[src/rtl/bfcpu_pkg.sv]
// Shared Brainfuck CPU definitions: opcode encodings and default datapath widths.
package bfcpu_pkg;

   localparam int D_WIDTH_DEF = 8;
   localparam int A_WIDTH_DEF = 12;

   // 0x00 is the ROM fill value, so running off the end of a program lands on it
   localparam logic [7:0] OP_HALT       = 8'h00;
   localparam logic [7:0] OP_INC        = 8'h2B;
   localparam logic [7:0] OP_DEC        = 8'h2D;
   localparam logic [7:0] OP_RIGHT      = 8'h3E;
   localparam logic [7:0] OP_LEFT       = 8'h3C;
   localparam logic [7:0] OP_OUT        = 8'h2E;
   localparam logic [7:0] OP_IN         = 8'h2C;
   localparam logic [7:0] OP_LOOP_BEGIN = 8'h5B;
   localparam logic [7:0] OP_LOOP_END   = 8'h5D;

endpackage

[src/rtl/instr_fetch_fifo.sv]
// Prefetch FIFO for the fetch unit: register-based storage, head read straight
// from storage, flush has priority over push/pop, pops on empty are dropped.
module instr_fetch_fifo #(
   parameter int WIDTH = 20,
   parameter int DEPTH = 4
) (
   input  logic                       clk,
   input  logic                       rst_n,
   input  logic                       push_i,
   input  logic                       pop_i,
   input  logic                       flush_i,
   input  logic [WIDTH-1:0]           wdata_i,
   output logic [WIDTH-1:0]           rdata_o,
   output logic [$clog2(DEPTH):0]     count_o
);

   localparam int PW = $clog2(DEPTH);

   logic [WIDTH-1:0] mem_q [DEPTH];
   logic [PW-1:0]    rdPtr_q;
   logic [PW-1:0]    wrPtr_q;
   logic [PW:0]      count_q;
   logic             doPop;

   assign doPop   = pop_i & (count_q != '0);
   assign rdata_o = mem_q[rdPtr_q];
   assign count_o = count_q;

   // Storage, pointers and occupancy; pointers wrap naturally since DEPTH is a power of two
   always_ff @(posedge clk or negedge rst_n) begin
      if (!rst_n) begin
         for (int i = 0; i < DEPTH; i++) begin
            mem_q[i] <= '0;
         end
         rdPtr_q <= '0;
         wrPtr_q <= '0;
         count_q <= '0;
      end else if (flush_i) begin
         rdPtr_q <= '0;
         wrPtr_q <= '0;
         count_q <= '0;
      end else begin
         if (push_i) begin
            mem_q[wrPtr_q] <= wdata_i;
            wrPtr_q        <= wrPtr_q + PW'(1);
         end
         if (doPop) begin
            rdPtr_q <= rdPtr_q + PW'(1);
         end
         count_q <= count_q + (PW+1)'(push_i) - (PW+1)'(doPop);
      end
   end

endmodule

[src/rtl/instr_fetch.sv]
// Instruction fetch unit: drives the ROM read port, absorbs its one-cycle read
// latency and buffers {pc, opcode} pairs for the decoder. Redirects flush all
// stale prefetches. Optional halt-on-OP_HALT behaviour: INSTR_FETCH_HALT_EN.
module instr_fetch
   import bfcpu_pkg::*;
#(
   parameter int D_WIDTH    = D_WIDTH_DEF,
   parameter int A_WIDTH    = A_WIDTH_DEF,
   parameter int FIFO_DEPTH = 4
) (
   input  logic               clk,
   input  logic               rst_n,
   output logic               rom_ce,
   output logic [A_WIDTH-1:0] rom_a,
   input  logic [D_WIDTH-1:0] rom_q,
   output logic               insn_valid,
   input  logic               insn_ready,
   output logic [D_WIDTH-1:0] insn_data,
   output logic [A_WIDTH-1:0] insn_pc,
   input  logic               redirect,
   input  logic [A_WIDTH-1:0] redirect_pc,
   output logic               halted
);

   localparam int CW = $clog2(FIFO_DEPTH) + 1;

   logic [A_WIDTH-1:0]         fetchPc_q, fetchPc_d;
   logic [A_WIDTH-1:0]         pendPc_q, pendPc_d;
   logic                       pend_q, pend_d;
   logic [CW-1:0]              count;
   logic [CW:0]                occupancy;
   logic                       push, pop;
   logic                       haltGate, haltCapture;
   logic [A_WIDTH+D_WIDTH-1:0] headEntry;

   assign insn_valid = (count != '0);
   assign pop        = insn_valid & insn_ready;
   assign push       = pend_q & ~redirect;
   assign rom_a      = fetchPc_q;
   assign insn_pc    = headEntry[A_WIDTH+D_WIDTH-1:D_WIDTH];
   assign insn_data  = headEntry[D_WIDTH-1:0];

   // Entries held plus the read in flight, minus what leaves this cycle, must stay below depth
   assign occupancy = {1'b0, count} + (CW+1)'(pend_q) - (CW+1)'(pop);
   assign rom_ce    = rst_n & ~redirect & ~haltGate & (occupancy < (CW+1)'(FIFO_DEPTH));

`ifdef INSTR_FETCH_HALT_EN
   logic halted_q, halted_d;

   assign haltGate    = halted_q;
   assign haltCapture = push & (rom_q == D_WIDTH'(OP_HALT));
   assign halted      = halted_q;

   // Halt latches when a halt opcode is captured; only a redirect releases it
   always_comb begin
      halted_d = halted_q;
      if (redirect) begin
         halted_d = 1'b0;
      end else if (haltCapture) begin
         halted_d = 1'b1;
      end
   end

   // Halt flag register
   always_ff @(posedge clk or negedge rst_n) begin
      if (!rst_n) begin
         halted_q <= 1'b0;
      end else begin
         halted_q <= halted_d;
      end
   end
`else
   assign haltGate    = 1'b0;
   assign haltCapture = 1'b0;
   assign halted      = 1'b0;
`endif

   // Next fetch address and in-flight tracking; redirect wins over issue and capture
   always_comb begin
      fetchPc_d = fetchPc_q;
      pendPc_d  = pendPc_q;
      pend_d    = 1'b0;
      if (redirect) begin
         fetchPc_d = redirect_pc;
      end else begin
         if (rom_ce) begin
            fetchPc_d = fetchPc_q + A_WIDTH'(1);
            pendPc_d  = fetchPc_q;
            pend_d    = 1'b1;
         end
         // The read issued alongside a halt capture is thrown away
         if (haltCapture) begin
            pend_d = 1'b0;
         end
      end
   end

   // Fetch pointer and pending-read registers
   always_ff @(posedge clk or negedge rst_n) begin
      if (!rst_n) begin
         fetchPc_q <= '0;
         pendPc_q  <= '0;
         pend_q    <= 1'b0;
      end else begin
         fetchPc_q <= fetchPc_d;
         pendPc_q  <= pendPc_d;
         pend_q    <= pend_d;
      end
   end

   instr_fetch_fifo #(
      .WIDTH (A_WIDTH + D_WIDTH),
      .DEPTH (FIFO_DEPTH)
   ) uFifo (
      .clk     (clk),
      .rst_n   (rst_n),
      .push_i  (push),
      .pop_i   (pop),
      .flush_i (redirect),
      .wdata_i ({pendPc_q, rom_q}),
      .rdata_o (headEntry),
      .count_o (count)
   );

endmodule

[config.mk]
export PLATFORM = ihp-sg13g2
export DESIGN_NAME = instr_fetch
export DESIGN_NICKNAME = d
export VERILOG_FILES = /design/src/rtl/bfcpu_pkg.sv /design/src/rtl/instr_fetch_fifo.sv /design/src/rtl/instr_fetch.sv
export SDC_FILE = /design/constraint.sdc
export NUM_CORES = 1
export LEC_CHECK = 0
export BUFFER_PORTS_ARGS = -buffer_cell sg13g2_buf_2
export CAP_MARGIN = 20
export CORE_MARGIN = 18
export CORE_UTILIZATION = 30
export DETAILED_ROUTE_END_ITERATION = 7
export PLACE_DENSITY = 0.56
export SLEW_MARGIN = 15
export SYNTH_ARGS = -nofsm -noshare
export SYNTH_HDL_FRONTEND = slang
export SYNTH_SLANG_ARGS = --single-unit
export TNS_END_PERCENT = 5
[constraint.sdc]
create_clock -name clk -period 2.3 [get_ports clk]
set_input_delay 0.115 -clock clk [delete_from_list [all_inputs] [get_ports clk]]
set_output_delay 0.115 -clock clk [all_outputs]
set_load 0.05 [all_outputs]
Word-level counts from Yosys, hierarchy flattened
Cells that the tools add are included.
{"block": "classes", "addsub": 7, "mul": 0, "n_div": 0, "magnitude_cmp": 4, "n_eq_ne": 0, "n_shift": 0, "n_mux": 15, "bitwise": 8, "reduce_logical": 7}
{"op": "80-bit bitwise mux", "n": 1}
{"op": "20-bit two-way mux", "n": 3}
{"op": "20-bit binary-select mux with 2-bit select", "n": 1}
{"op": "20-bit demux with 2-bit select", "n": 1}
{"op": "12-bit two-way mux", "n": 2}
{"op": "12-bit by 1-bit adder with 12-bit output (second input constant)", "n": 1}
{"op": "2-bit two-way mux", "n": 4}
{"op": "3-bit >= comparator (second input constant)", "n": 2}
{"op": "2-bit NOT with 3-bit output", "n": 2}
{"op": "2-bit nonzero test", "n": 3}
{"op": "1-bit AND", "n": 5}
{"op": "2-bit by 1-bit adder with 2-bit output (second input constant)", "n": 2}
{"op": "3-bit by 1-bit adder with 4-bit output", "n": 1}
{"op": "4-bit by 3-bit < comparator with 1-bit output (second input constant)", "n": 1}
{"op": "2-bit AND reduction", "n": 2}
{"op": "4-bit by 1-bit subtractor with 4-bit output", "n": 1}
{"op": "3-bit by 1-bit adder with 3-bit output", "n": 1}
{"op": "3-bit by 1-bit < comparator with 1-bit output (second input constant)", "n": 1}
{"op": "3-bit two-way mux", "n": 1}
{"op": "3-bit nonzero test", "n": 1}
{"op": "3-bit by 1-bit subtractor with 3-bit output", "n": 1}
{"op": "1-bit two-way mux", "n": 2}
{"op": "1-bit logical AND", "n": 1}
{"op": "1-bit NOT", "n": 1}
{"block": "totals", "register_bits": 112, "latch_bits": 0, "ram_bits": 0, "rom_bits": 0, "out_inout_bits": 35, "n_memories": 0}

Logic depth before layout (Yosys ltp)
Gate-level depths: netlist (run 1).
{"block": "depth", "ltp_word": 7, "ltp_mapped": 8}

Cells and area by module
A second synthesis (run 1) with hierarchy kept.
{"block": "unflattened", "hier_cells": 362, "hier_area_um2": 9476.6}
{"module": "instr_fetch_fifo", "instances": 1, "cells_each": 243, "area_each_um2": 7172.3, "seq_area_each_um2": 4262.0}
{"module": "instr_fetch", "instances": 1, "cells_each": 119, "area_each_um2": 2304.3, "seq_area_each_um2": 1224.7}

Worst setup path before layout (run 1)
Ideal clock, no wire load.
{"block": "synth_path", "path_kind": "reg2reg", "startpoint": "reg pend_q", "endpoint": "reg pend_q", "arrival_ps": 1010, "t_required_ps": 2121, "setup_slack_ps": 1112, "stages_incl_launch_ff": 9, "n_path_buf": 4, "synth_period_minus_slack_ps": 1188, "cell_sequence": "dfrbpq_1 -> buf_8 -> nor2b_2 -> a221oi_1 -> buf_2 -> nand3b_1 -> buf_4 -> buf_16 -> inv_1"}
{"block": "synth_between", "elab_chain_cells": 6}
{"item": "start: declaration", "line": "instr_fetch.sv:29", "rtl": "logic pend_q, pend_d;"}
{"item": "start signal: assignment", "line": "instr_fetch.sv:107", "rtl": "pend_q <= pend_d;"}
{"item": "3-bit by 1-bit adder with 4-bit output", "line": "instr_fetch.sv:44", "rtl": "assign occupancy = {1'b0, count} + (CW+1)'(pend_q) - (CW+1)'(pop);"}
{"item": "4-bit by 1-bit subtractor with 4-bit output", "line": "instr_fetch.sv:44"}
{"item": "4-bit by 3-bit < comparator with 1-bit output", "line": "instr_fetch.sv:45", "rtl": "assign rom_ce = rst_n & ~redirect & ~haltGate & (occupancy < (CW+1)'(FIFO_DEPTH));"}
{"item": "1-bit AND", "line": "instr_fetch.sv:45"}
{"item": "named net rom_ce", "line": "instr_fetch.sv:13", "rtl": "output logic rom_ce,"}
{"item": "1-bit two-way mux", "line": "instr_fetch.sv:86", "rtl": "if (rom_ce) begin"}
{"item": "1-bit two-way mux", "line": "instr_fetch.sv:83", "rtl": "if (redirect) begin"}
The timed path passes the listed nets, and every way through them passes these cells.
A chain may end at the register's enable or synchronous reset.

Final worst setup path (run 1)
{"block": "layout_path", "startpoint": "reg uFifo.count_q[0], in the netlist uFifo.count_o[0]", "endpoint": "out rom_ce"}
{"block": "layout_between", "elab_chain_cells": 5}
{"item": "start: declaration", "line": "instr_fetch_fifo.sv:22", "rtl": "logic [PW:0] count_q;"}
{"item": "start signal: assignment", "line": "instr_fetch_fifo.sv:50", "rtl": "count_q <= count_q + (PW+1)'(push_i) - (PW+1)'(doPop);"}
{"item": "parallel branches: the longest is 2 deep, another holds 3-bit by 1-bit adder with 4-bit output"}
{"item": "4-bit by 1-bit subtractor with 4-bit output (*)", "line": "instr_fetch.sv:44"}
{"item": "4-bit by 3-bit < comparator with 1-bit output (*)", "line": "instr_fetch.sv:45"}
{"item": "1-bit AND (*)", "line": "instr_fetch.sv:45"}
{"item": "end: declaration", "line": "instr_fetch.sv:13"}
Mark *: on every way between the ends.

==> run_results.csv, run 1 <==
group,metric,value,unit
critical_path,critical_path_arrival,1.79,ns
critical_path,critical_path_peak_fanout,8,
yosys,netlist_instances,407,
critical_path,setup.worst_path.class,"flip-flop to output port",
timing,timing.setup.tns,0,ns
timing,grt_setup_unrepaired,"no",
timing,clock_skew,0.0124,ns
power,internal_power,4.65,mW
clock_tree,cts_tree,"built",
timing,max_freq,0.524,GHz
global_route,first_global_vias,3865,
run_status,failed_checks,"fanout limit",
clock_tree,htree_num_levels,4,
flow_run,maxCapViolations,0,
yosys,yosysWarnings,1,
critical_path,worst-r2r-cell-count,6,
min_path,holdCritPathClass,"input port to async pin",
global_route,global_route_wire_length_before_repair,27200,um
power,vdd_ir_drop_max,0.00774,V
layout,area_taken_by_multi_input_logic_gates,0.00385,mm2
layout,final.fill_count,1977,
run_status,status,"finished, violations left",
power,overall_power,5.88,mW
timing,timing.slew.headroom,77.1,%
clock_tree,cts_buffers,17,
clock_tree,root_buffer,"buf_8",
die,taps,0,
yosys,fraction_of_the_yosys_area_taken_by_sequential_cells,56.3,%
die,design.die.area,0.0468,mm2
yosys,synth_flop_type,"dfrbpq_1",
critical_path,cp_top_family,"simple AND/OR/NAND/NOR gates",
place,gp_congestion,0.495,
timing,finalSetupViolCount,0,
die,core_area,0.0320,mm2
critical_path,crit_path_cell_trace,"buf_1 > and2_1 > a221oi_1 > nand3b_1 > inv_1 > buf_2",
critical_path,path_buf_inv,3,
die,die_height,216,um
power,power_per_cell_area,528,mW/mm2
timing,hold_viol_final,0,
clock_tree,postCtsSetupBuffers,0,
drt,drt_iter0_drc,114,
yosys,ys_ff_latch,112,
timing,tightest_slew,0.573,ns
yosys,syn-num-nets,431,
global_route,largest_net_degree_at_the_start_of_global_routing,17,
critical_path,path_depth,6,
layout,antenna_cells_inserted,0,
layout,final-seq-area,0.00549,mm2
drt,firstDrtPassIters,4,
clock_tree,tritoncts_num_sinks,112,
timing,slew_violations,0,
clock_tree,clock_path_buffers,2,
global_route,antenna_found_initial,0,
critical_path,critical_path.slowest_cell,"nand3b_1",
power,leakage_power_total,1370,nW
layout,nNetsFinal,529,
die,io_pins,59,
die,number_of_core_rows,47,
place,placement.io_buffers,57,
clock_tree,cts_resized,0,
global_route,globalRoutemetal2Util,12.3,%
global_route,grt_remaining_overflow,0,
drt,via_count_normalized_by_instance_count,6.84,
critical_path,crit_required,2.18,ns
critical_path,critPathCaptureType,"output port",
yosys,synth.avg_cell_area,24.0,um2
die,floorplan.die.width,216,um
drt,drtAntennaViolNets,0,
drt,routed-via-count,3441,
timing,final.min_clock_period,1.91,ns
timing,drv_fanout,1,
drt,wl_per_cell,34.4,um
global_route,grt_most_used_layer,"Metal2",
clock_tree,skew_pair_late_insertion_delay,0.30,ns
die,initial_utilization,30.5,%
yosys,post_synth_instance_area,0.00975,mm2
layout,layout-area-overhead-vs-synth,14.4,%
power,share_clk_of_total_power,26.8,%
critical_path,timing.critical_path.slowest_cell_delay,0.45,ns
power,power_switching,1.23,mW
global_route,globalRoutemetal3Util,8.26,%
clock_tree,clk_pin_slew_worst_paths,0.03,ns
yosys,ys_types,32,
global_route,grt.metal4_usage,0,%
place,hpwl,13000,um
drt,total_wirelength,17300,um
power,sw_frac_of_total,21.0,%
power,sequentialPowerShare,57.0,%
global_route,grt_usage,5.04,%
layout,post_route_cells_drive_above_1_share,14.9,%
drt,drc_errors,0,
power,share_comb_of_total_power,16.2,%
timing,period_share,82.9,%
critical_path,crit_path_start_kind,"flip-flop",
-- power groups by stage --
stage               registers [mW]  logic (mW)  clock network [mW]
floorplan                     3.34       0.684                   0
global placement              3.37       0.950                   0
detailed placement            3.38       0.957                   0
CTS                           3.36       0.964                1.60
global route                  3.40        1.02                1.67
finish                        3.36       0.953                1.58
-- layout make-up --
| class | count | area share (%) |
|---|---|---|
| multi-input combinational | 252 | 34.5 |
| inverter | 3 | 0.146 |
| clock buffer | 17 | 6.72 |
| tie | 1 | 0.0651 |
| timing repair buffer | 118 | 9.34 |
| sequential | 112 | 49.2 |
-- per-stage QoR --
step,util [%],cell area [um2],std cells,hold slack [ns],setup WS (ns)
2_1_floorplan,-,9750,407,0.212,1.11
6_report,34.9,11100,503,0.0295,0.393
5_1_grt,34.9,11100,503,0.00468,0.207
4_1_cts,34.5,11000,495,0.00340,0.356
3_5_place_dp,32.1,10300,477,0.284,0.587
3_3_place_gp,32.1,10300,477,0.285,0.673
-- sequential cells by signal, summed over array words and instances, names as in the netlist --
signal         flops
uFifo.count_o      3
pendPc_q          12
rom_a             12
uFifo.wrPtr_q      2
pend_q             1
uFifo.rdPtr_q      2
uFifo.mem_q       80
-- path summary, 6_finish.rpt --
check / start / end / slack (ns)
min: rst_n / uFifo.count_o[0]$_DFF_PN0_ / 0.03
max reg2reg: uFifo.count_o[0]$_DFF_PN0_ / pendPc_q[7]$_DFFE_PN0P_ / 0.59
max in group asynchronous: rst_n / uFifo.mem_q[14]$_DFFE_PN0P_ / 1.37
min in group clk: redirect_pc[0] / rom_a[0]$_DFFE_PN0P_ / 0.03
max: uFifo.count_o[0]$_DFF_PN0_ / rom_ce / 0.39
min reg2reg: uFifo.mem_q[76]$_DFFE_PN0P_ / uFifo.mem_q[76]$_DFFE_PN0P_ / 0.31
-- cell usage after synthesis, types with 5 or more instances --
cell type	number	area [um2]
nand2_1	11	79.8
dfrbpq_1	112	5490
nor2_1	15	109
nor3_1	6	54.4
buf_1	17	123
a21o_1	12	152
nand4_1	9	98.0
mux2_1	94	1710
a21oi_1	7	63.5
o21ai_1	7	63.5
nand3_1	16	145
nand3b_1	5	63.5
buf_2	17	154
nor4_1	5	54.4
nor2b_1	9	81.6
nand2b_1	14	127
mux4_1	20	762
-- repair_timing --
action / 4_1_cts / 5_1_grt
endpoints found under the hold margin: 1 / 20
endpoints found under the setup margin: 0 / 0
hold buffers: 1 / 8
-- kinds of logic after synthesis --
group / after synthesis / synth area share [%]
multiplexers: 114 / 25.3
flip-flops: 112 / 56.3
AND/OR/NAND/NOR: 102 / 9.92
buffers and inverters: 42 / 4.17
AO/OA/AOI/OAI: 32 / 3.65
XOR/XNOR: 4 / 0.596
other: 1 / 0.0744
-- metal layers --
layer	up-vias	wire length, um
Metal5	-	0
Metal3	15	7980
Metal4	0	87
Metal2	1648	9230
Metal1	1778	-
-- placed cells by master (no fill, tap or decap), drive strengths merged, types with 9 or more instances in the layout --
master | Yosys | routed
nand2b | 14 | 14
dlygate4sd3 | 0 | 9
nand3 | 16 | 16
buf | 39 | 126
nand4 | 9 | 9
dfrbpq | 112 | 112
nor2 | 15 | 15
mux4 | 20 | 20
mux2 | 94 | 94
nand2 | 11 | 11
nor2b | 10 | 10
a21o | 12 | 12
No activity file was read; power rests on OpenSTA's default activity.
==> run 2: changes to the inputs <==
==> constraint.sdc (replaced) <==
create_clock -name clk -period 1.76 [get_ports clk]
set_input_delay 0.088 -clock clk [delete_from_list [all_inputs] [get_ports clk]]
set_output_delay 0.088 -clock clk [all_outputs]
set_load 0.05 [all_outputs]
==> run 2 against run 1 <==
  * The run still ends with fanout limit unresolved
  * Critical path depth unchanged
  * Flip-flop and latch count unchanged
  * Sequential power increased by 30%
  * Final cell count increased by 1.6%
  * Largest power group unchanged
  * Highest routed layer unchanged
==> run_results.csv, run 2 (synthesized netlist as in run 1, its figures left out) <==
group,metric,value,unit
run_status,status,"finished, violations left",
run_status,failed_checks,"fanout limit",
layout,highest_count_cells_in_the_layout_ignoring_fill_and_taps,"112 x dfrbpq_1, 94 x mux2_1, 62 x buf_2, 48 x buf_1, 20 x mux4_1",
timing,finalSetupViolCount,0,
timing,hold_viol_final,0,
place,cell_area_after_placement,0.0103,mm2
die,initial_utilization,30.5,%
power,leakage_power_total,1370,nW
timing,final.min_clock_period,1.46,ns
clock_tree,clk_pin_slew_worst_paths,0.03,ns
critical_path,setup.worst_path.class,"flip-flop to output port",
timing,timing.setup.tns,0,ns
layout,largest_register_ffs,80,
drt,drtAntennaViolNets,0,
die,die_height,216,um
drt,drt_iter0_drc,146,
critical_path,crit_path_start_kind,"flip-flop",
layout,layout_commonest_cell,"dfrbpq_1",
power,power_per_cell_area,683,mW/mm2
critical_path,crit_required,1.67,ns
clock_tree,clock_path_buffers,2,
clock_tree,cts_resized,0,
drt,wl_metal4,131,um
global_route,grt_remaining_overflow,0,
layout,layout-area-overhead-vs-synth,15.7,%
drt,detail_route.wirelength.metal2,9440,um
drt,firstDrtPassIters,4,
global_route,largest_net_degree_at_the_start_of_global_routing,17,
clock_tree,postCtsSetupBuffers,0,
die,design.die.area,0.0468,mm2
drt,dr_wl_metal3,7820,um
drt,routed-via-count,3407,
layout,post_layout_instance_area,0.0113,mm2
timing,grt_setup_unrepaired,"no",
drt,drc_errors,0,
global_route,grt_usage,5.03,%
clock_tree,root_buffer,"buf_8",
timing,max_freq,0.687,GHz
die,taps,0,
clock_tree,cts.hold.buffers_added,15,
die,io_pins,59,
die,core_area,0.0320,mm2
place,gp_congestion,0.493,
drt,wl_per_cell,34.0,um
global_route,first_global_vias,3922,
place,numPlacedInstances,479,
global_route,global_route_wire_length_before_repair,27200,um
critical_path,critPathCaptureType,"output port",
clock_tree,skew_pair_late_insertion_delay,0.30,ns
layout,nNetsFinal,537,
flow_run,maxCapViolations,0,
timing,period_share,82.8,%
layout,registers.top_by_ff_count,"uFifo.mem_q",
timing,tightest_slew,0.491,ns
drt,total_wirelength,17400,um
clock_tree,tritoncts_num_sinks,112,
timing,timing.slew.headroom,80.4,%
clock_tree,htree_num_levels,4,
timing,slew_violations,0,
layout,post_route_cells_drive_above_1_share,15.9,%
die,floorplan.die.width,216,um
place,placement.io_buffers,57,
timing,drv_fanout,1,
critical_path,critical_path_arrival,1.37,ns
clock_tree,cts_buffers,17,
critical_path,critical_path_peak_fanout,8,
power,vdd_ir_drop_max,0.0100,V
global_route,antenna_found_initial,0,
drt,via_count_normalized_by_instance_count,6.67,
min_path,holdCritPathClass,"input port to async pin",
layout,antenna_cells_inserted,0,
die,number_of_core_rows,47,
layout,count_of_non_filler_cells_in_the_finished_layout,511,
place,hpwl,13000,um
timing,clock_skew,0.00559,ns
clock_tree,cts_tree,"built",
run 2: cell types whose count changed in the layout (fill, tap and decap cells not counted), sizes merged:
cell	delta
buf	+2
dlygate4sd3	+6
run 2: worst max-delay path: stages (launching register included):
cell,delay (ns)
dfrbpq_1,0.24
nor2b_2,0.13
a221oi_1,0.22
nand3b_1,0.13
buf_2,0.13
inv_1,0.06
buf_2,0.16
run 2: routing by layer:
layer   part of all wire, %  GRT usage, %  vias up
Metal1                    -             -     1796
Metal2                   54          12.3     1589
Metal3                   45          8.25       22
Metal4                 0.75             0        0
Metal5                    0             0        -
run 2: where the power goes:
part	internal (mW)	total [mW]	switching (mW)
sequential	4.13	4.38	0.252
clock	1.36	2.06	0.701
combinational	0.592	1.26	0.664
total	6.08	7.70	1.62
run 2: cell type report:
type | instances | area (um2)
multi-input combinational | 252 | 3850
inverter | 3 | 16.3
clock buffer | 17 | 749
timing repair buffer | 126 | 1170
sequential | 112 | 5490
fill | 1985 | 20700
tie | 1 | 7.26
run 2: metrics by stage:
| step | total power [mW] | setup WS, ns | util (%) | hold slack [ns] |
|---|---|---|---|---|
| after floorplan | 5.26 | 0.572 | - | 0.185 |
| after global placement | 5.64 | 0.428 | 32.2 | 0.283 |
| after detailed placement | 5.68 | 0.371 | 32.2 | 0.282 |
| after CTS | 7.78 | 0.268 | 35.3 | 0.00956 |
| after global routing | 7.97 | 0.137 | 35.3 | 0.00808 |
| final | 7.70 | 0.303 | 35.3 | 0.0144 |
run 2: path summary, 6_finish.rpt:
path / cells past startpoint / slack (ns) / endpoint / from
setup / recovery: 6 / 0.30 / rom_ce / pend_q$_DFF_PN0_
min in group clk: 2 / 0.02 / uFifo.mem_q[3]$_DFFE_PN0P_ / rom_q[3]
setup reg to reg: 5 / 0.37 / uFifo.mem_q[32]$_DFFE_PN0P_ / pend_q$_DFF_PN0_
hold reg to reg: 1 / 0.32 / uFifo.mem_q[52]$_DFFE_PN0P_ / uFifo.mem_q[52]$_DFFE_PN0P_
max in group asynchronous: 5 / 0.87 / uFifo.mem_q[69]$_DFFE_PN0P_ / rst_n
hold / removal: 1 / 0.01 / pendPc_q[0]$_DFFE_PN0P_ / rst_n
==> run 3: changes to the inputs <==
--- a/config.mk
+++ b/config.mk
@@ -10,7 +10,7 @@
 export CORE_MARGIN = 18
 export CORE_UTILIZATION = 30
 export DETAILED_ROUTE_END_ITERATION = 7
-export PLACE_DENSITY = 0.56
+export PLACE_DENSITY = 0.58
 export SLEW_MARGIN = 15
 export SYNTH_ARGS = -nofsm -noshare
 export SYNTH_HDL_FRONTEND = slang
==> constraint.sdc (replaced) <==
create_clock -name clk -period 1.3 [get_ports clk]
set_input_delay 0.065 -clock clk [delete_from_list [all_inputs] [get_ports clk]]
set_output_delay 0.065 -clock clk [all_outputs]
set_load 0.05 [all_outputs]
==> run 3 against run 2 <==
  * The run still ends with fanout limit unresolved
  * Via count is 4.5% higher
  * Sequential power up 35%
  * Critical endpoint is now rom_a[5]$_DFFE_PN0P_
  * Largest cell class unchanged
  * Setup slack got worse by 0.25 ns
  * Critical path type is now input port to flip-flop
  * First-iteration DRC count down 21%
  * Global-route usage barely moved
  * Sequential share of layout area fell by 1.3 points
==> run_results.csv, run 3 (synthesized netlist as in run 1, its figures left out) <==
group,metric,value,unit
run_status,status,"finished, violations left",
run_status,failed_checks,"fanout limit",
drt,routed-via-count,3561,
global_route,antenna_found_initial,0,
layout,highest_count_cells_in_the_layout_ignoring_fill_and_taps,"111 x dfrbpq_1, 94 x mux2_1, 67 x buf_2, 53 x buf_1, 20 x mux4_1",
critical_path,critical_path_peak_fanout,8,
timing,period_share,95.7,%
clock_tree,root_buffer,"buf_8",
die,io_pins,59,
drt,drt_iter0_drc,115,
min_path,min_delay_worst_endpoint,"rom_a[1]$_DFFE_PN0P_",
drt,wl_per_cell,32.7,um
drt,via_count_normalized_by_instance_count,6.67,
global_route,global_route_wire_length_before_repair,27300,um
global_route,largest_net_degree_at_the_start_of_global_routing,17,
die,initial_utilization,30.5,%
power,overall_power,10.4,mW
global_route,grt_usage,4.99,%
critical_path,crit_path_start_kind,"input port",
power,leakage_power_total,1360,nW
layout,largest_register_ffs,80,
timing,slew_violations,0,
timing,drv_fanout,1,
timing,final.min_clock_period,1.24,ns
power,power_per_cell_area,899,mW/mm2
clock_tree,skew_pair_late_insertion_delay,0.30,ns
layout,layout-area-overhead-vs-synth,18.9,%
die,design.die.area,0.0468,mm2
layout,post_route_cells_drive_above_1_share,18.5,%
place,gp_congestion,0.492,
critical_path,r2r_end,"rom_a[11]$_DFFE_PN0P_",
drt,firstDrtPassIters,4,
die,number_of_core_rows,47,
critical_path,critPathCaptureType,"flip-flop",
place,placement.io_buffers,57,
timing,finalSetupViolCount,0,
layout,final.fill_count,1942,
drt,total_wirelength,17400,um
power,vdd_ir_drop_max,0.0228,V
min_path,hold_depth,4,
clock_tree,htree_num_levels,4,
clock_tree,clk_pin_slew_worst_paths,0.03,ns
min_path,worst_hold_startpoint,"redirect_pc[1]",
critical_path,crit_required,1.47,ns
die,taps,0,
global_route,first_global_vias,3922,
clock_tree,tritoncts_num_sinks,112,
layout,nNetsFinal,560,
timing,fin_worst_hold_slack,0.0402,ns
critical_path,worst-r2r-cell-count,7,
place,cell_area_after_placement,0.0105,mm2
die,floorplan.die.width,216,um
flow_run,maxCapViolations,0,
timing,timing.slew.headroom,89.9,%
clock_tree,cts_buffers,17,
layout,registers.top_by_ff_count,"uFifo.mem_q",
timing,clock_skew,0.00634,ns
die,core_area,0.0320,mm2
timing,max_freq,0.803,GHz
drt,drc_errors,0,
layout,post_layout_instance_area,0.0116,mm2
critical_path,setup.worst_path.class,"input port to flip-flop",
layout,layout_commonest_cell,"dfrbpq_1",
global_route,grt_remaining_overflow,0,
clock_tree,clock_path_buffers,2,
die,die_height,216,um
timing,grt_setup_unrepaired,"yes",
drt,drtAntennaViolNets,0,
min_path,holdCritPathClass,"input port to flip-flop",
layout,antenna_cells_inserted,0,
critical_path,critical_path_arrival,1.42,ns
critical_path,reg2reg_from,"pend_q$_DFF_PN0_",
timing,tightest_slew,0.252,ns
place,hpwl,13400,um
timing,hold_viol_final,0,
clock_tree,cts_tree,"built",
critical_path,regToRegSetupSlack,0.08,ns
==> run 3: cell types whose count changed in the layout (fill, tap and decap cells not counted), sizes merged <==
cell	before	now
buf	128	149
dlygate4sd3	15	17
==> run 3: repair_timing <==
item | 4_1_cts | 5_1_grt
hold buffers | 17 | 0
hold endpoints to repair | 44 | 0
gates resized for setup | 3 | 8
setup buffers | 1 | 2
endpoints found under the setup margin | 10 | 13
pin swaps | 1 | 2
==> run 3: worst max path at each step <==
stage                                       from                    to  slack, ns  cells after the start
finish                                  redirect  rom_a[5]$_DFFE_PN0P_       0.06                      9
global route        uFifo.rdPtr_q[0]$_DFFE_PN0P_          insn_data[7]      -0.02                      3
CTS                             pend_q$_DFF_PN0_                rom_ce      -0.02                      6
detailed placement              pend_q$_DFF_PN0_  rom_a[6]$_DFFE_PN0P_        0.1                      6
global placement                pend_q$_DFF_PN0_  rom_a[6]$_DFFE_PN0P_       0.13                      7
floorplan                       pend_q$_DFF_PN0_      pend_q$_DFF_PN0_       0.11                      8
==> run 3: per-stage QoR <==
step	TNS (ns)	util, %	instances	setup slack [ns]
5_1_grt	-0.0895	36.2	534	-0.0235
3_5_place_dp	0	32.8	497	0.0968
4_1_cts	-0.0244	36.1	532	-0.0238
6_report	0	36.2	534	0.0553
3_3_place_gp	0	32.8	497	0.130
2_1_floorplan	0	-	407	0.112
==> run 3: cell type report <==
cell class | instances | area, um2 | area share, %
sequential | 112 | 5490 | 47.3
multi-input combinational | 252 | 3850 | 33.2
timing repair buffer | 149 | 1480 | 12.8
clock buffer | 17 | 749 | 6.46
inverter | 3 | 18.1 | 0.157
tie | 1 | 7.26 | 0.0626
==> run 3: metal layers <==
| metal | track usage (%) | wire, um | vias to the layer above | part of all wire (%) |
|---|---|---|---|---|
| Metal5 | 0 | 0 | - | 0 |
| Metal2 | 12.5 | 9700 | 1684 | 56 |
| Metal1 | - | - | 1852 | - |
| Metal4 | 0 | 91 | 0 | 0.52 |
| Metal3 | 7.97 | 7650 | 25 | 44 |
==> run 3: where the power goes <==
part	switching [mW]	total, mW	internal (mW)
Combinational	0.907	1.73	0.825
Sequential	0.328	5.92	5.60
Clock	0.925	2.77	1.84
==> run 3: worst max-delay path, cell delays in order <==
cell and delay [ns]:
dlygate4sd3_1 0.36, buf_2 0.13, buf_2 0.14, buf_1 0.18, buf_1 0.19, nand2b_1 0.11, nor2_1 0.04, a221oi_1 0.10
nand3_1 0.10
